## src/rtl/mem_arbiter.sv

```systemverilog
// Two-requester (VGA, CPU) single-port memory arbiter: IDLE/ISSUE/RESP, one access per two cycles.
// Optional CPU starvation guard enabled by defining ARB_STARVE_GUARD_EN.
module mem_arbiter #(
   parameter int unsigned STARVE_MAX = 4
) (
   input  logic        clk,
   input  logic        rst,
   input  logic        cpu_req,
   input  logic        cpu_we,
   input  logic [15:0] cpu_adr,
   input  logic [15:0] cpu_wdata,
   output logic        cpu_gnt,
   output logic        cpu_rvalid,
   output logic [15:0] cpu_rdata,
   input  logic        vga_req,
   input  logic [15:0] vga_adr,
   output logic        vga_gnt,
   output logic        vga_rvalid,
   output logic [15:0] vga_rdata,
   output logic [15:0] mem_adr,
   output logic [15:0] mem_wdata,
   output logic        mem_read,
   output logic        mem_write,
   input  logic [15:0] mem_rdata
);

   typedef enum logic [1:0] {IDLE, ISSUE, RESP} state_t;

   state_t r_state;
   logic   r_owner_vga;
   logic   r_is_read;
   logic   w_any_req;
   logic   w_arb;
   logic   w_pick_cpu;

   if (STARVE_MAX < 1 || STARVE_MAX > 15) begin : g_starve_range
      $error("mem_arbiter: STARVE_MAX must be in 1..15");
   end

   assign w_any_req = cpu_req | vga_req;
   assign w_arb     = (r_state == IDLE) || (r_state == RESP);

`ifdef ARB_STARVE_GUARD_EN
   logic [3:0] r_starve;

   // CPU wins over a pending VGA request once VGA has taken STARVE_MAX grants in a row
   assign w_pick_cpu = cpu_req && (!vga_req || (r_starve >= 4'(STARVE_MAX)));

   always_ff @(posedge clk or negedge rst) begin
      if (!rst) begin
         r_starve <= '0;
      end else if (!cpu_req) begin
         r_starve <= '0;
      end else if (w_arb && w_any_req) begin
         if (w_pick_cpu)
            r_starve <= '0;
         else if (r_starve != 4'hF)
            r_starve <= r_starve + 4'd1;
      end
   end
`else
   assign w_pick_cpu = cpu_req && !vga_req;
`endif

   always_ff @(posedge clk or negedge rst) begin
      if (!rst) begin
         r_state     <= IDLE;
         r_owner_vga <= 1'b0;
         r_is_read   <= 1'b0;
         cpu_gnt     <= 1'b0;
         cpu_rvalid  <= 1'b0;
         cpu_rdata   <= '0;
         vga_gnt     <= 1'b0;
         vga_rvalid  <= 1'b0;
         vga_rdata   <= '0;
         mem_adr     <= '0;
         mem_wdata   <= '0;
         mem_read    <= 1'b0;
         mem_write   <= 1'b0;
      end else begin
         cpu_gnt    <= 1'b0;
         vga_gnt    <= 1'b0;
         cpu_rvalid <= 1'b0;
         vga_rvalid <= 1'b0;
         mem_read   <= 1'b0;
         mem_write  <= 1'b0;
         case (r_state)
            IDLE, RESP: begin
               // Read completion and the next arbitration share the RESP edge
               if (r_state == RESP && r_is_read) begin
                  if (r_owner_vga) begin
                     vga_rdata  <= mem_rdata;
                     vga_rvalid <= 1'b1;
                  end else begin
                     cpu_rdata  <= mem_rdata;
                     cpu_rvalid <= 1'b1;
                  end
               end
               if (w_any_req) begin
                  r_state <= ISSUE;
                  if (w_pick_cpu) begin
                     r_owner_vga <= 1'b0;
                     r_is_read   <= !cpu_we;
                     mem_adr     <= cpu_adr;
                     mem_wdata   <= cpu_wdata;
                     mem_read    <= !cpu_we;
                     mem_write   <= cpu_we;
                     cpu_gnt     <= 1'b1;
                  end else begin
                     r_owner_vga <= 1'b1;
                     r_is_read   <= 1'b1;
                     mem_adr     <= vga_adr;
                     mem_wdata   <= '0;
                     mem_read    <= 1'b1;
                     vga_gnt     <= 1'b1;
                  end
               end else begin
                  r_state <= IDLE;
               end
            end
            ISSUE:   r_state <= RESP;
            default: r_state <= IDLE;
         endcase
      end
   end

endmodule

```

## config.mk

```make
export PLATFORM = asap7
export DESIGN_NAME = mem_arbiter
export DESIGN_NICKNAME = d
export VERILOG_FILES = /design/src/rtl/mem_arbiter.sv
export SDC_FILE = /design/constraint.sdc
export NUM_CORES = 1
export LEC_CHECK = 0
export BUFFER_PORTS_ARGS = -buffer_cell BUFx2_ASAP7_75t_R
export CORE_ASPECT_RATIO = 1.1
export CORE_MARGIN = 0.75
export CORE_UTILIZATION = 47
export CORNER = TC
export DETAILED_ROUTE_END_ITERATION = 7
export PLACE_DENSITY = 0.73
export SLEW_MARGIN = 30
export SYNTH_ARGS = -nofsm -noshare
export SYNTH_HDL_FRONTEND = slang
export SYNTH_SLANG_ARGS = --single-unit
```

## constraint.sdc

```tcl
# times in ps, capacitances in fF
create_clock -name clk -period 290 [get_ports clk]
set_clock_uncertainty 5 [all_clocks]
set_input_delay 0 -clock clk [delete_from_list [all_inputs] [get_ports clk]]
set_output_delay 0 -clock clk [all_outputs]
set_load 1 [all_outputs]
```

### Word level (Yosys, flattened, before mapping)

Index checks and enable logic that the tools add are counted.

* input port bits: 69
* bits in writable memories: 0
* memories: 0
* flip-flop bits (word level): 74
* output and inout bits: 70
* logic and storage cells: 48
* bits in read-only memories: 0
* bits in latches: 0

* magnitude comparators: 0
* multipliers: 0
* reduce and logical (&&, ||, !) cells: 9
* multiplexer cells: 22
* divide/modulo/power cells: 0
* shifts and indexed selects: 0
* add/subtract/negate cells: 0
* equality and inequality tests: 2
* bitwise logic cells: 2

Operator list (number)
* $mux 16: 2
* $mux 1: 19
* $reduce_and 3->1: 2
* $pmux 2 s2: 1
* $eq 2x1->1 const B: 1
* $eq 2x2->1 const B: 1
* $logic_and 1x1->1: 2
* $logic_not 1->1: 2
* $logic_not 2->1: 1
* $reduce_and 2->1: 1
* $reduce_or 2->1: 1
* $not 1->1: 1
* $or 1x1->1: 1

### Longest topological paths before layout

Gate-level depths: netlist of run 1.

* depth in word-level cells: 5
* gate-level depth with buffers: 5
* mapped depth without buffers: 4

### Worst setup path after synthesis of run 1

OpenSTA, ideal clock, no wires.

* kind: register -> register
* start: register r_owner_vga
* end: register vga_rdata[10]
* setup time: 18.8 ps
* data required time: 266.2 ps
* clock period less this slack: 214.4 ps
* arrival: 190.7 ps
* setup slack: 75.6 ps
* buffers on the path: 2
* cell stages (with the launch flop): 6
* cells stage by stage: DFFASRHQNx1 -> INVx1 -> AND4x1 -> BUFx3 -> BUFx4f -> OA21x2

* cells in the longest elaborated chain, start to end: 1

RTL lines
* from (decl): RTL line 30 `logic r_owner_vga;`
* from (signal assigned): RTL line 68 `r_owner_vga <= 1'b0;`
* from (signal assigned): RTL line 102 `r_owner_vga <= 1'b0;`
* from (signal assigned): RTL line 110 `r_owner_vga <= 1'b1;`
* $reduce_and 3->1 (no line)
* to (signal assigned): RTL line 92 `vga_rdata <= mem_rdata;`
* to (decl): RTL line 19 `output logic [15:0] vga_rdata,`

No other way between the ends.
A chain may end at the register's enable or synchronous reset.

### Worst setup path after layout of run 1

* start: register r_state[0]
* end: register mem_adr[3]

* cells in the longest elaborated chain, start to end: 3
* elaborated cells between the ends (all ways): 4
* classes of those cells: 1 x eq/ne; 3 x reduce/logical

RTL lines
* from (decl): RTL line 29 `state_t r_state;`
* from (signal assigned): RTL line 67 `r_state <= IDLE;`
* from (signal assigned): RTL line 100 `r_state <= ISSUE;`
* from (signal assigned): RTL line 118 `r_state <= IDLE;`
* $eq 2x2->1 or $logic_not 2->1 (tied branches): RTL line 87 `case (r_state)`
* $reduce_or 2->1 (*): RTL line 87
* $reduce_and 2->1 (no line) (*)
* to (signal assigned): RTL line 104 `mem_adr <= cpu_adr;`
* to (signal assigned): RTL line 112 `mem_adr <= vga_adr;`
* to (decl): RTL line 20 `output logic [15:0] mem_adr,`

Mark *: on every way between the ends. The rest lies on a longest branch, timed or not.

==> summary.log, run 1 <==
[clock_network] TritonCTS Buffers 9
[sta] Slew headroom 64.7%
[cells_and_area] antenna fix cells 0
[sta] endpoints failing hold 0
[setup_path] capture instance of the worst register-to-register path mem_adr[3]
[detailed_routing] detail-routed via count per cell 6.02
[setup_path] Bufs and invs on worst path 2
[logic_synthesis] average instance area after synthesis 0.152 µm²
[sta] max-slew violation total from the final report 0
[logic_synthesis] cell type with the largest total area after synthesis DFFASRHQNx1_ASAP7_75t_R
[setup_path] path depth of the worst reg2reg path 5
[cells_and_area] Nets 784
[clock_network] buffer depth of the longest clock path 2
[sta] period utilisation layout 95.5%
[setup_path] Worst EP required 332 ps
[sta] Finish-stage setup viols 0
[clock_network] Post CTS Setup Buffer Count 0
[clock_network] TritonCTS clock tree done
[setup_path] crit-path max FO 20
[place] routability congestion estimate from global placement 0.560
[global_route] remaining global-route overflow 0
[floorplanning] height of the die 12.2 µm
[setup_path] Worst R2R Setup Slack 13 ps
[power] leakage power 55.2 nW
[setup_path] Arrival @ worst endpoint 319 ps
[setup_path] cell breakdown of the critical path BUFx3 > NAND2x2 > OR2x2 > OA211x2 > BUFx2
[global_route] vias in the first global route 4353
[sta] min cycle time layout 277 ps
[floorplanning] Die Wd 11.2 µm
[logic_synthesis] library cells used by synthesis 27
[logic_synthesis] sequential element share of the synthesized area 57.2%
[detailed_routing] number of iterations in the first detailed-routing pass 4
[floorplanning] Total Die Area 137 µm²
[floorplanning] floorplan row count 39
[global_route] global-route wire length before repair 1.94 mm
[clock_network] Reg clk slew, reported paths 37 ps
[sta] RSZ-0062 raised after global routing no
[clock_network] Clock Latency Late Sink 63 ps
[logic_synthesis] Yosys warning count 1
[setup_path] cell class contributing the biggest share of worst-path delay simple AND/OR/NAND/NOR gates
[logic_synthesis] register bit total from synthesis 74
[detailed_routing] wire length after detailed routing 1.29 mm
[setup_path] type of element capturing the critical path flop
[floorplanning] core footprint 102 µm²
[detailed_routing] drc violations 0
[power] total power divided by cell area 13200 nW/µm²
[global_route] maximum number of pins on one net before global-route repair 50
[setup_path] cell at the slowest stage of the critical path DFFASRHQNx1_ASAP7_75t_R
[logic_synthesis] synthesized area 49.0 µm²
[clock_network] number of clock sinks 74
[sta] actual slew at the worst max-slew pin 113 ps
[detailed_routing] count of nets left with antenna violations after detail routing 0
[setup_path] Reg-to-Reg Start r_state[0]
[sta] worst hold margin 2.51 ps
[power] VDD IR max 6.12 mV
[clock_network] maximum level of the CTS H-tree 3
[floorplanning] effective utilization at floorplan 47.9%
[min_path] worst hold-check path type primary input to async pin
[place] sum of net half-perimeters after detailed placement 796 µm
[place] dpl cell area 63.1 µm²
[sta] Total Negative Setup Slacks 0 ps
[setup_path] Worst setup SP type flop
[sta] Fmax 3610 MHz
[detailed_routing] DR vias 4804
[setup_path] Setup Crit Path Kind flop to flop
[clock_network] Clock Tree Root BUFx2_ASAP7_75t_R
[logic_synthesis] share of the synthesized area in the top cell type 57.2%
[setup_path] delay contributed by the slowest stage of the critical path 80 ps
[detailed_routing] DRC violation total after the first TritonRoute iteration 154
[logic_synthesis] top post-synthesis cells by area DFFASRHQNx1_ASAP7_75t_R, INVx1_ASAP7_75t_R, OR5x1_ASAP7_75t_R
[place] port buffer count 138
[detailed_routing] post-detailed-route wirelength per cell 1.62 µm
[global_route] combined global-route utilization of all metal layers 10.9%
[cells_and_area] relative area change from synthesis to final layout 60.5%
[logic_synthesis] number of instances in the synthesized netlist 322
[flow_run] reported max-cap violation count 0
[floorplanning] top-level port count 139
[cells_and_area] area of all placed cells without fillers 78.6 µm²
[status] result of the run finished, final reports clean
[cells_and_area] fraction of final layout cells sized beyond drive strength 1 58.5%
[through the flow]
stage	setup WS, ps	std cells	power [mW]	utilization [%]
after floorplan	75.6	395	0.649	-
after global placement	38.9	594	0.781	61.7
after detailed placement	35.2	594	0.785	61.7
after CTS	19.3	734	1.02	72.3
after global routing	6.54	798	1.08	76.8
final	13.1	798	1.04	76.8
[worst min-delay path, stage by stage]
cell               delay [ps]
BUFx2_ASAP7_75t_R          13
BUFx2_ASAP7_75t_R          16
BUFx2_ASAP7_75t_R          16
BUFx2_ASAP7_75t_R          17
BUFx2_ASAP7_75t_R          51
[cells by family after synthesis]
logic type | after synthesis | share of synthesized area, %
buffers and inverters | 106 | 12.0
AO/OA/AOI/OAI | 68 | 15.1
other | 1 | 0.0893
flip-flops | 74 | 57.2
AND/OR/NAND/NOR | 73 | 15.6
[state kept, by name, indices dropped and copies added (netlist names)]
name and cells:
mem_wdata 16, vga_rvalid 1, mem_adr 16, mem_write 1, mem_read 1, r_is_read 1
vga_rdata 16, vga_gnt 1, cpu_rvalid 1, cpu_gnt 1, cpu_rdata 16, r_state 2
r_owner_vga 1
[synthesized netlist by cell type (all sizes together)]
library cell	instances
OAI21	1
OA211	16
NOR2	1
AO21	16
AND5	15
AO32	16
NAND2	2
BUF	27
AND3	1
INV	79
OA21	18
AND2	3
AOI22	1
OR5	17
OR2	16
TIEHI	1
AND4	1
OR4	17
DFFASRHQN	74
[layout make-up]
class / count / area (µm²)
Timing Repair Buffer: 336 / 24.7
Multi-Input combinational cell: 141 / 15.0
Tap cell: 78 / 2.27
Inverter: 79 / 3.54
Tie cell: 74 / 3.24
Clock buffer: 16 / 1.81
Sequential cell: 74 / 28.1
Fill cell: 488 / 23.7
[metal layers]
| metal | GRT usage, % | vias to the layer above | wire length (µm) |
|---|---|---|---|
| M7 | 0 | - | 0 |
| M6 | 0 | 0 | 0 |
| M5 | 4.41 | 0 | 64 |
| M4 | 3.25 | 87 | 146 |
| M3 | 22.9 | 390 | 676 |
| M2 | 23.0 | 2503 | 406 |
| M1 | - | 1824 | - |
[where the power goes]
part           leakage, nW  switching, mW  internal (mW)
sequential            12.9         0.0270          0.390
combinational         40.1          0.189          0.228
clock                 2.18          0.100          0.106
total                 55.2          0.316          0.724
[placed cells by master, fill, tap and decap left out, types with 15 or more instances in the layout]
cell type	count
OR2x2_ASAP7_75t_R	16
TIEHIx1_ASAP7_75t_R	74
OA21x2_ASAP7_75t_R	18
OR5x1_ASAP7_75t_R	17
INVx1_ASAP7_75t_R	75
AND5x1_ASAP7_75t_R	15
OR4x1_ASAP7_75t_R	16
DFFASRHQNx1_ASAP7_75t_R	74
AO32x1_ASAP7_75t_R	16
OA211x2_ASAP7_75t_R	16
BUFx2_ASAP7_75t_R	336
[worst max-delay path by stage]
stage | startpoint | end | slack, ps | depth (start not counted)
floorplan | r_owner_vga | vga_rdata[10] | 76 | 5
global placement | r_state[0] | vga_rdata[15] | 39 | 3
detailed placement | r_state[0] | vga_rdata[12] | 35 | 3
CTS | r_state[0] | mem_adr[3] | 19 | 5
global route | r_state[0] | mem_adr[5] | 7 | 5
finish | r_state[0] | mem_adr[3] | 13 | 5
[what timing repair did]
action                                 in CTS  in global routing
endpoints found under the hold margin      96                 49
hold buffers                              124                 64
gates resized for setup                     0                  0
(Power assumes the default switching activity.)
==> inputs of run 2 (changes only) <==
==> constraint.sdc (replaced) <==
# times in ps, capacitances in fF
create_clock -name clk -period 290 [get_ports clk]
set_clock_uncertainty 5 [all_clocks]
set_input_delay 14.5 -clock clk [delete_from_list [all_inputs] [get_ports clk]]
set_output_delay 14.5 -clock clk [all_outputs]
set_load 1 [all_outputs]
==> run 2 against run 1 <==
Net effect:
- sequential share of layout area up 2.4 points
- non-clock buffer count down 68
- flip-flop and latch count unchanged
- final area down 6.3%
- critical path depth unchanged
- global-route usage down 0.22 points
- final cell count down 8.5%
- clock power about the same
- die area unchanged
- combinational power down 4%
- power down 1.8%
- critical path type unchanged
- critical endpoint is now mem_adr[0]
==> summary.log, run 2 (synthesized netlist as in run 1, its figures left out) <==
[global_route] combined global-route utilization of all metal layers 10.7%
[cells_and_area] # fillers 533
[floorplanning] height of the die 12.2 µm
[sta] Finish-stage setup viols 0
[setup_path] cell breakdown of the critical path BUFx3 > NAND2x2 > OR2x2 > OA211x2 > BUFx2
[clock_network] maximum level of the CTS H-tree 3
[floorplanning] Die Wd 11.2 µm
[place] port buffer count 138
[min_path] worst hold path endpoint r_state[0]
[global_route] remaining global-route overflow 0
[global_route] vias in the first global route 4264
[cells_and_area] relative area change from synthesis to final layout 50.4%
[sta] max-slew violation total from the final report 0
[setup_path] path depth of the worst reg2reg path 5
[floorplanning] top-level port count 139
[detailed_routing] DR vias 4336
[power] VDD IR max 6.11 mV
[cells_and_area] antenna fix cells 0
[setup_path] Bufs and invs on worst path 2
[setup_path] Reg-to-Reg Start r_state[0]
[setup_path] Worst R2R Setup Slack 14 ps
[power] Flop pwr share 40.8%
[setup_path] cell at the slowest stage of the critical path DFFASRHQNx1_ASAP7_75t_R
[cells_and_area] Finished Layout Cells 730
[detailed_routing] DRC violation total after the first TritonRoute iteration 112
[global_route] global routing usage on M3 22.3%
[place] routability congestion estimate from global placement 0.560
[sta] Slew headroom 64.8%
[setup_path] Worst setup SP type flop
[min_path] worst hold-check path type primary input to flop
[sta] Fmax 3620 MHz
[power] Net Sw Power 309 µW
[clock_network] TritonCTS clock tree done
[status] result of the run finished, final reports clean
[power] share of total power in the clock network 20.1%
[cells_and_area] Nets 716
[power] total power divided by cell area 13900 nW/µm²
[cells_and_area] fraction of final layout cells sized beyond drive strength 1 54.1%
[setup_path] type of element capturing the critical path flop
[power] combinational power share 39.1%
[setup_path] delay contributed by the slowest stage of the critical path 80 ps
[detailed_routing] wire length after detailed routing 1.18 mm
[place] sum of net half-perimeters after detailed placement 796 µm
[clock_network] # resized after CTS 0
[place] placed instance count 594
[global_route] GRT Max-Usage Layer M3
[power] net switching fraction of the power 30.3%
[floorplanning] floorplan row count 39
[clock_network] number of clock sinks 74
[sta] Total Negative Setup Slacks 0 ps
[cells_and_area] area of all placed cells without fillers 73.7 µm²
[power] total power 1.02 mW
[cells_and_area] commonest non-fill, non-tap cell in the layout BUFx2_ASAP7_75t_R
[floorplanning] Total Die Area 137 µm²
[clock_network] Clock Tree Root BUFx2_ASAP7_75t_R
[detailed_routing] count of nets left with antenna violations after detail routing 0
[detailed_routing] drc violations 0
[setup_path] Worst EP required 333 ps
[sta] RSZ-0062 raised after global routing no
[setup_path] crit-path max FO 20
[global_route] GR Layer Usage M4 3.42%
[detailed_routing] detail-routed via count per cell 5.94
[sta] endpoints failing hold 0
[setup_path] cell class contributing the biggest share of worst-path delay simple AND/OR/NAND/NOR gates
[place] dpl cell area 63.1 µm²
[flow_run] reported max-cap violation count 0
[setup_path] capture instance of the worst register-to-register path mem_adr[0]
[cells_and_area] most frequent cells in the layout BUFx2_ASAP7_75t_R, INVx1_ASAP7_75t_R, DFFASRHQNx1_ASAP7_75t_R, TIEHIx1_ASAP7_75t_R, OA21x2_ASAP7_75t_R
[clock_network] TritonCTS Buffers 9
[clock_network] buffer depth of the longest clock path 2
[clock_network] Reg clk slew, reported paths 34 ps
[min_path] Worst Hold Launch cpu_req
[global_route] M2 Use GR 22.2%
[detailed_routing] number of iterations in the first detailed-routing pass 4
[clock_network] Clock Latency Late Sink 63 ps
[power] leakage power 50.5 nW
[power] Int Power 712 µW
[detailed_routing] post-detailed-route wirelength per cell 1.61 µm
[sta] actual slew at the worst max-slew pin 113 ps
[floorplanning] effective utilization at floorplan 47.9%
[clock_network] number of hold buffers added after cts 106
[sta] min cycle time layout 276 ps
[global_route] global-route wire length before repair 1.90 mm
[sta] period utilisation layout 95.2%
[cells_and_area] FF/Latch Area 28.1 µm²
[min_path] number of stages on the worst hold path 4
[cells_and_area] area of combinational cells with multiple inputs 15.0 µm²
[clock_network] Post CTS Setup Buffer Count 0
[setup_path] Setup Crit Path Kind flop to flop
[setup_path] Arrival @ worst endpoint 319 ps
[floorplanning] core footprint 102 µm²
[global_route] maximum number of pins on one net before global-route repair 50
==> run 2: worst max-delay path by stage <==
| stage | startpoint | endpoint | slack [ps] | depth (start not counted) |
|---|---|---|---|---|
| 6_report | r_state[0] | mem_adr[0] | 14 | 5 |
| 2_1_floorplan | r_owner_vga | vga_rdata[10] | 76 | 5 |
| 3_5_place_dp | r_state[0] | vga_rdata[12] | 35 | 3 |
| 3_3_place_gp | r_state[0] | vga_rdata[15] | 39 | 3 |
| 5_1_grt | r_state[0] | mem_adr[2] | 9 | 5 |
| 4_1_cts | r_state[0] | mem_adr[1] | 19 | 5 |
==> run 2: final cells by class <==
type | count | area share, %
flip-flops and latches | 74 | 38.1
repair buffers | 268 | 26.8
multi-input cells | 141 | 20.4
inverters | 79 | 4.81
tie cells | 74 | 4.39
well taps | 78 | 3.09
clock buffers | 16 | 2.45
==> run 2: metal layers <==
layer  wire (µm)  vias up
M1             -     1688
M2           385     2255
M3           601      306
M4           121       87
M5            67        0
M6             0        0
M7             0        -
==> run 2: worst min-delay path: cells and delay by family <==
family	cells	cell delay [ps]
AO/OA/AOI/OAI	1	16
buffers and inverters	3	58
==> run 2: power groups by stage <==
stage / registers, mW / logic (mW) / clock network [mW]
finish: 0.417 / 0.399 / 0.206
global route: 0.421 / 0.421 / 0.216
CTS: 0.417 / 0.396 / 0.206
detailed placement: 0.427 / 0.359 / 0
global placement: 0.425 / 0.355 / 0
floorplan: 0.423 / 0.226 / 0
==> run 2: metrics by stage <==
| stage | hold slack [ps] | worst slack (ps) | utilization [%] |
|---|---|---|---|
| after floorplan | -11.7 | 75.6 | - |
| after global placement | 27.9 | 38.9 | 61.7 |
| after detailed placement | 28.1 | 35.2 | 61.7 |
| after CTS | 0.0742 | 19.0 | 71.0 |
| after global routing | 0.363 | 8.59 | 72.0 |
| final | 3.79 | 14.0 | 72.0 |
==> inputs of run 3 (changes only) <==
--- a/config.mk
+++ b/config.mk
@@ -10,7 +10,9 @@
 export CORE_MARGIN = 0.75
 export CORE_UTILIZATION = 47
 export CORNER = TC
+export CTS_CLUSTER_SIZE = 16
 export DETAILED_ROUTE_END_ITERATION = 7
+export GPL_TIMING_DRIVEN = 0
 export PLACE_DENSITY = 0.73
 export SLEW_MARGIN = 30
 export SYNTH_ARGS = -nofsm -noshare
==> constraint.sdc (replaced) <==
# times in ps, capacitances in fF
create_clock -name clk -period 280 [get_ports clk]
set_clock_uncertainty 5 [all_clocks]
set_input_delay 14 -clock clk [delete_from_list [all_inputs] [get_ports clk]]
set_output_delay 14 -clock clk [all_outputs]
set_load 1 [all_outputs]
==> run 3 against run 2 <==
Net effect:
- non-clock buffer count grew 23
- via count grew 5.6%
- register-to-register slack gained 16 ps
- fmax grew 10%
- critical endpoint is now mem_adr[12]
- combinational power grew 7.8%
- count of clock-buffer cells in the layout shrank 4
- final area grew 2.6%
- power grew 1.6%
- sequential power grew 3%
==> summary.log, run 3 (synthesized netlist as in run 1, its figures left out) <==
[place] routability congestion estimate from global placement 0.554
[cells_and_area] commonest non-fill, non-tap cell in the layout BUFx2_ASAP7_75t_R
[sta] max-slew violation total from the final report 0
[cells_and_area] Finished Layout Cells 753
[min_path] worst hold-check path type primary input to flop
[detailed_routing] number of iterations in the first detailed-routing pass 4
[cells_and_area] most frequent cells in the layout BUFx2_ASAP7_75t_R, INVx1_ASAP7_75t_R, DFFASRHQNx1_ASAP7_75t_R, TIEHIx1_ASAP7_75t_R, OA21x2_ASAP7_75t_R
[flow_run] reported max-cap violation count 0
[setup_path] Worst EP required 324 ps
[clock_network] buffer depth of the longest clock path 2
[power] leakage power 52.9 nW
[setup_path] Worst setup SP type flop
[global_route] remaining global-route overflow 0
[setup_path] delay contributed by the slowest stage of the critical path 65 ps
[clock_network] TritonCTS Buffers 9
[global_route] vias in the first global route 4447
[setup_path] cell breakdown of the critical path BUFx6f > NAND2x2 > BUFx2 > OR2x2 > OA211x2 > BUFx2
[min_path] number of stages on the worst hold path 5
[detailed_routing] DRC violation total after the first TritonRoute iteration 74
[setup_path] Worst R2R Setup Slack 30 ps
[min_path] worst hold path endpoint r_owner_vga
[global_route] GRT Max-Usage Layer M3
[detailed_routing] DR vias 4577
[floorplanning] Total Die Area 137 µm²
[floorplanning] Die Wd 11.2 µm
[clock_network] # resized after CTS 0
[global_route] global-route wire length before repair 2.01 mm
[power] total power divided by cell area 13700 nW/µm²
[min_path] Worst Hold Launch cpu_req
[global_route] GR Layer Usage M4 3.63%
[setup_path] type of element capturing the critical path flop
[clock_network] Reg clk slew, reported paths 34 ps
[sta] endpoints failing hold 0
[floorplanning] effective utilization at floorplan 47.9%
[global_route] combined global-route utilization of all metal layers 11.3%
[sta] actual slew at the worst max-slew pin 63.7 ps
[sta] min cycle time layout 250 ps
[setup_path] capture instance of the worst register-to-register path mem_adr[12]
[setup_path] Setup Crit Path Kind flop to flop
[sta] Finish-stage setup viols 0
[floorplanning] top-level port count 139
[floorplanning] height of the die 12.2 µm
[place] port buffer count 137
[clock_network] Clock Tree Root BUFx2_ASAP7_75t_R
[cells_and_area] fraction of final layout cells sized beyond drive strength 1 55.7%
[sta] RSZ-0062 raised after global routing no
[detailed_routing] detail-routed via count per cell 6.08
[clock_network] Post CTS Setup Buffer Count 0
[sta] period utilisation layout 89.3%
[global_route] global routing usage on M3 24.0%
[cells_and_area] antenna fix cells 0
[place] placed instance count 610
[power] VDD IR max 6.51 mV
[cells_and_area] Nets 739
[clock_network] Clock Latency Late Sink 65 ps
[setup_path] cell at the slowest stage of the critical path DFFASRHQNx1_ASAP7_75t_R
[sta] Slew headroom 80.1%
[clock_network] number of clock sinks 74
[status] result of the run finished, final reports clean
[setup_path] crit-path max FO 10
[setup_path] Arrival @ worst endpoint 294 ps
[floorplanning] core footprint 102 µm²
[sta] Fmax 4000 MHz
[setup_path] Reg-to-Reg Start r_state[0]
[clock_network] maximum level of the CTS H-tree 3
[sta] Total Negative Setup Slacks 0 ps
[place] sum of net half-perimeters after detailed placement 850 µm
[setup_path] path depth of the worst reg2reg path 6
[clock_network] number of hold buffers added after cts 118
[detailed_routing] wire length after detailed routing 1.26 mm
[global_route] maximum number of pins on one net before global-route repair 68
[detailed_routing] post-detailed-route wirelength per cell 1.67 µm
[global_route] M2 Use GR 23.8%
[floorplanning] floorplan row count 39
[clock_network] TritonCTS clock tree done
[cells_and_area] relative area change from synthesis to final layout 54.3%
[detailed_routing] drc violations 0
[detailed_routing] count of nets left with antenna violations after detail routing 0
[setup_path] CP dominant cell by count BUFx2_ASAP7_75t_R
run 3: cell types whose count changed in the layout (fill, tap and decap cells not counted):
cell,before,now
BUFx8_ASAP7_75t_R,5,1
BUFx6f_ASAP7_75t_R,1,4
BUFx4f_ASAP7_75t_R,0,1
BUFx3_ASAP7_75t_R,9,3
BUFx16f_ASAP7_75t_R,0,2
INVx3_ASAP7_75t_R,0,4
BUFx2_ASAP7_75t_R,268,291
run 3: per-stage QoR:
| stage | util (%) | hold WS, ps | setup WS, ps | instance area [µm²] | power [mW] |
|---|---|---|---|---|---|
| CTS | 72.8 | 0.165 | 31.2 | 74.5 | 1.03 |
| finish | 73.9 | 4.35 | 29.8 | 75.6 | 1.04 |
| global route | 73.9 | 1.01 | 23.0 | 75.6 | 1.08 |
| global placement | 63.0 | 27.1 | 54.7 | 64.5 | 0.819 |
| floorplan | - | -12.2 | 65.6 | 52.2 | 0.672 |
| detailed placement | 63.0 | 27.8 | 53.5 | 64.5 | 0.824 |
run 3: layer usage:
metal	wire length [µm]	share of wire [%]	vias up
M7	0	0	-
M6	0	0	0
M5	62	4.9	0
M4	138	11	86
M3	650	52	363
M2	404	32	2394
M1	-	-	1734
run 3: worst max path at each step:
| stage | start | endpoint | slack, ps | depth (start not counted) |
|---|---|---|---|---|
| floorplan | r_owner_vga | vga_rdata[10] | 66 | 5 |
| global placement | r_owner_vga | vga_rdata[12] | 55 | 5 |
| detailed placement | r_owner_vga | vga_rdata[15] | 54 | 5 |
| CTS | r_state[0] | mem_adr[12] | 31 | 6 |
| global route | r_state[0] | mem_adr[12] | 23 | 6 |
| finish | r_state[0] | mem_adr[12] | 30 | 6 |
run 3: critical path: cells and delay by family, from the launching register on:
family	cells	cell delay (ps)
buffers and inverters	3	85
flip-flops	1	65
AND/OR/NAND/NOR	2	51
AO/OA/AOI/OAI	1	25
run 3: cell type report:
type	count	area, µm²
inverter	79	3.54
buffer	27	2.33
multi-input combinational	141	15.0
tie	74	3.24
timing repair buffer	264	19.8
tap	78	2.27
clock inverter	4	0.292
clock buffer	12	1.11
sequential	74	28.1
fill	527	26.7
run 3: where the power goes:
group,internal (mW),switching [mW],leakage [nW],total [mW]
clock,0.0682,0.108,1.53,0.176
combinational,0.234,0.197,38.5,0.430
sequential,0.404,0.0274,12.9,0.431
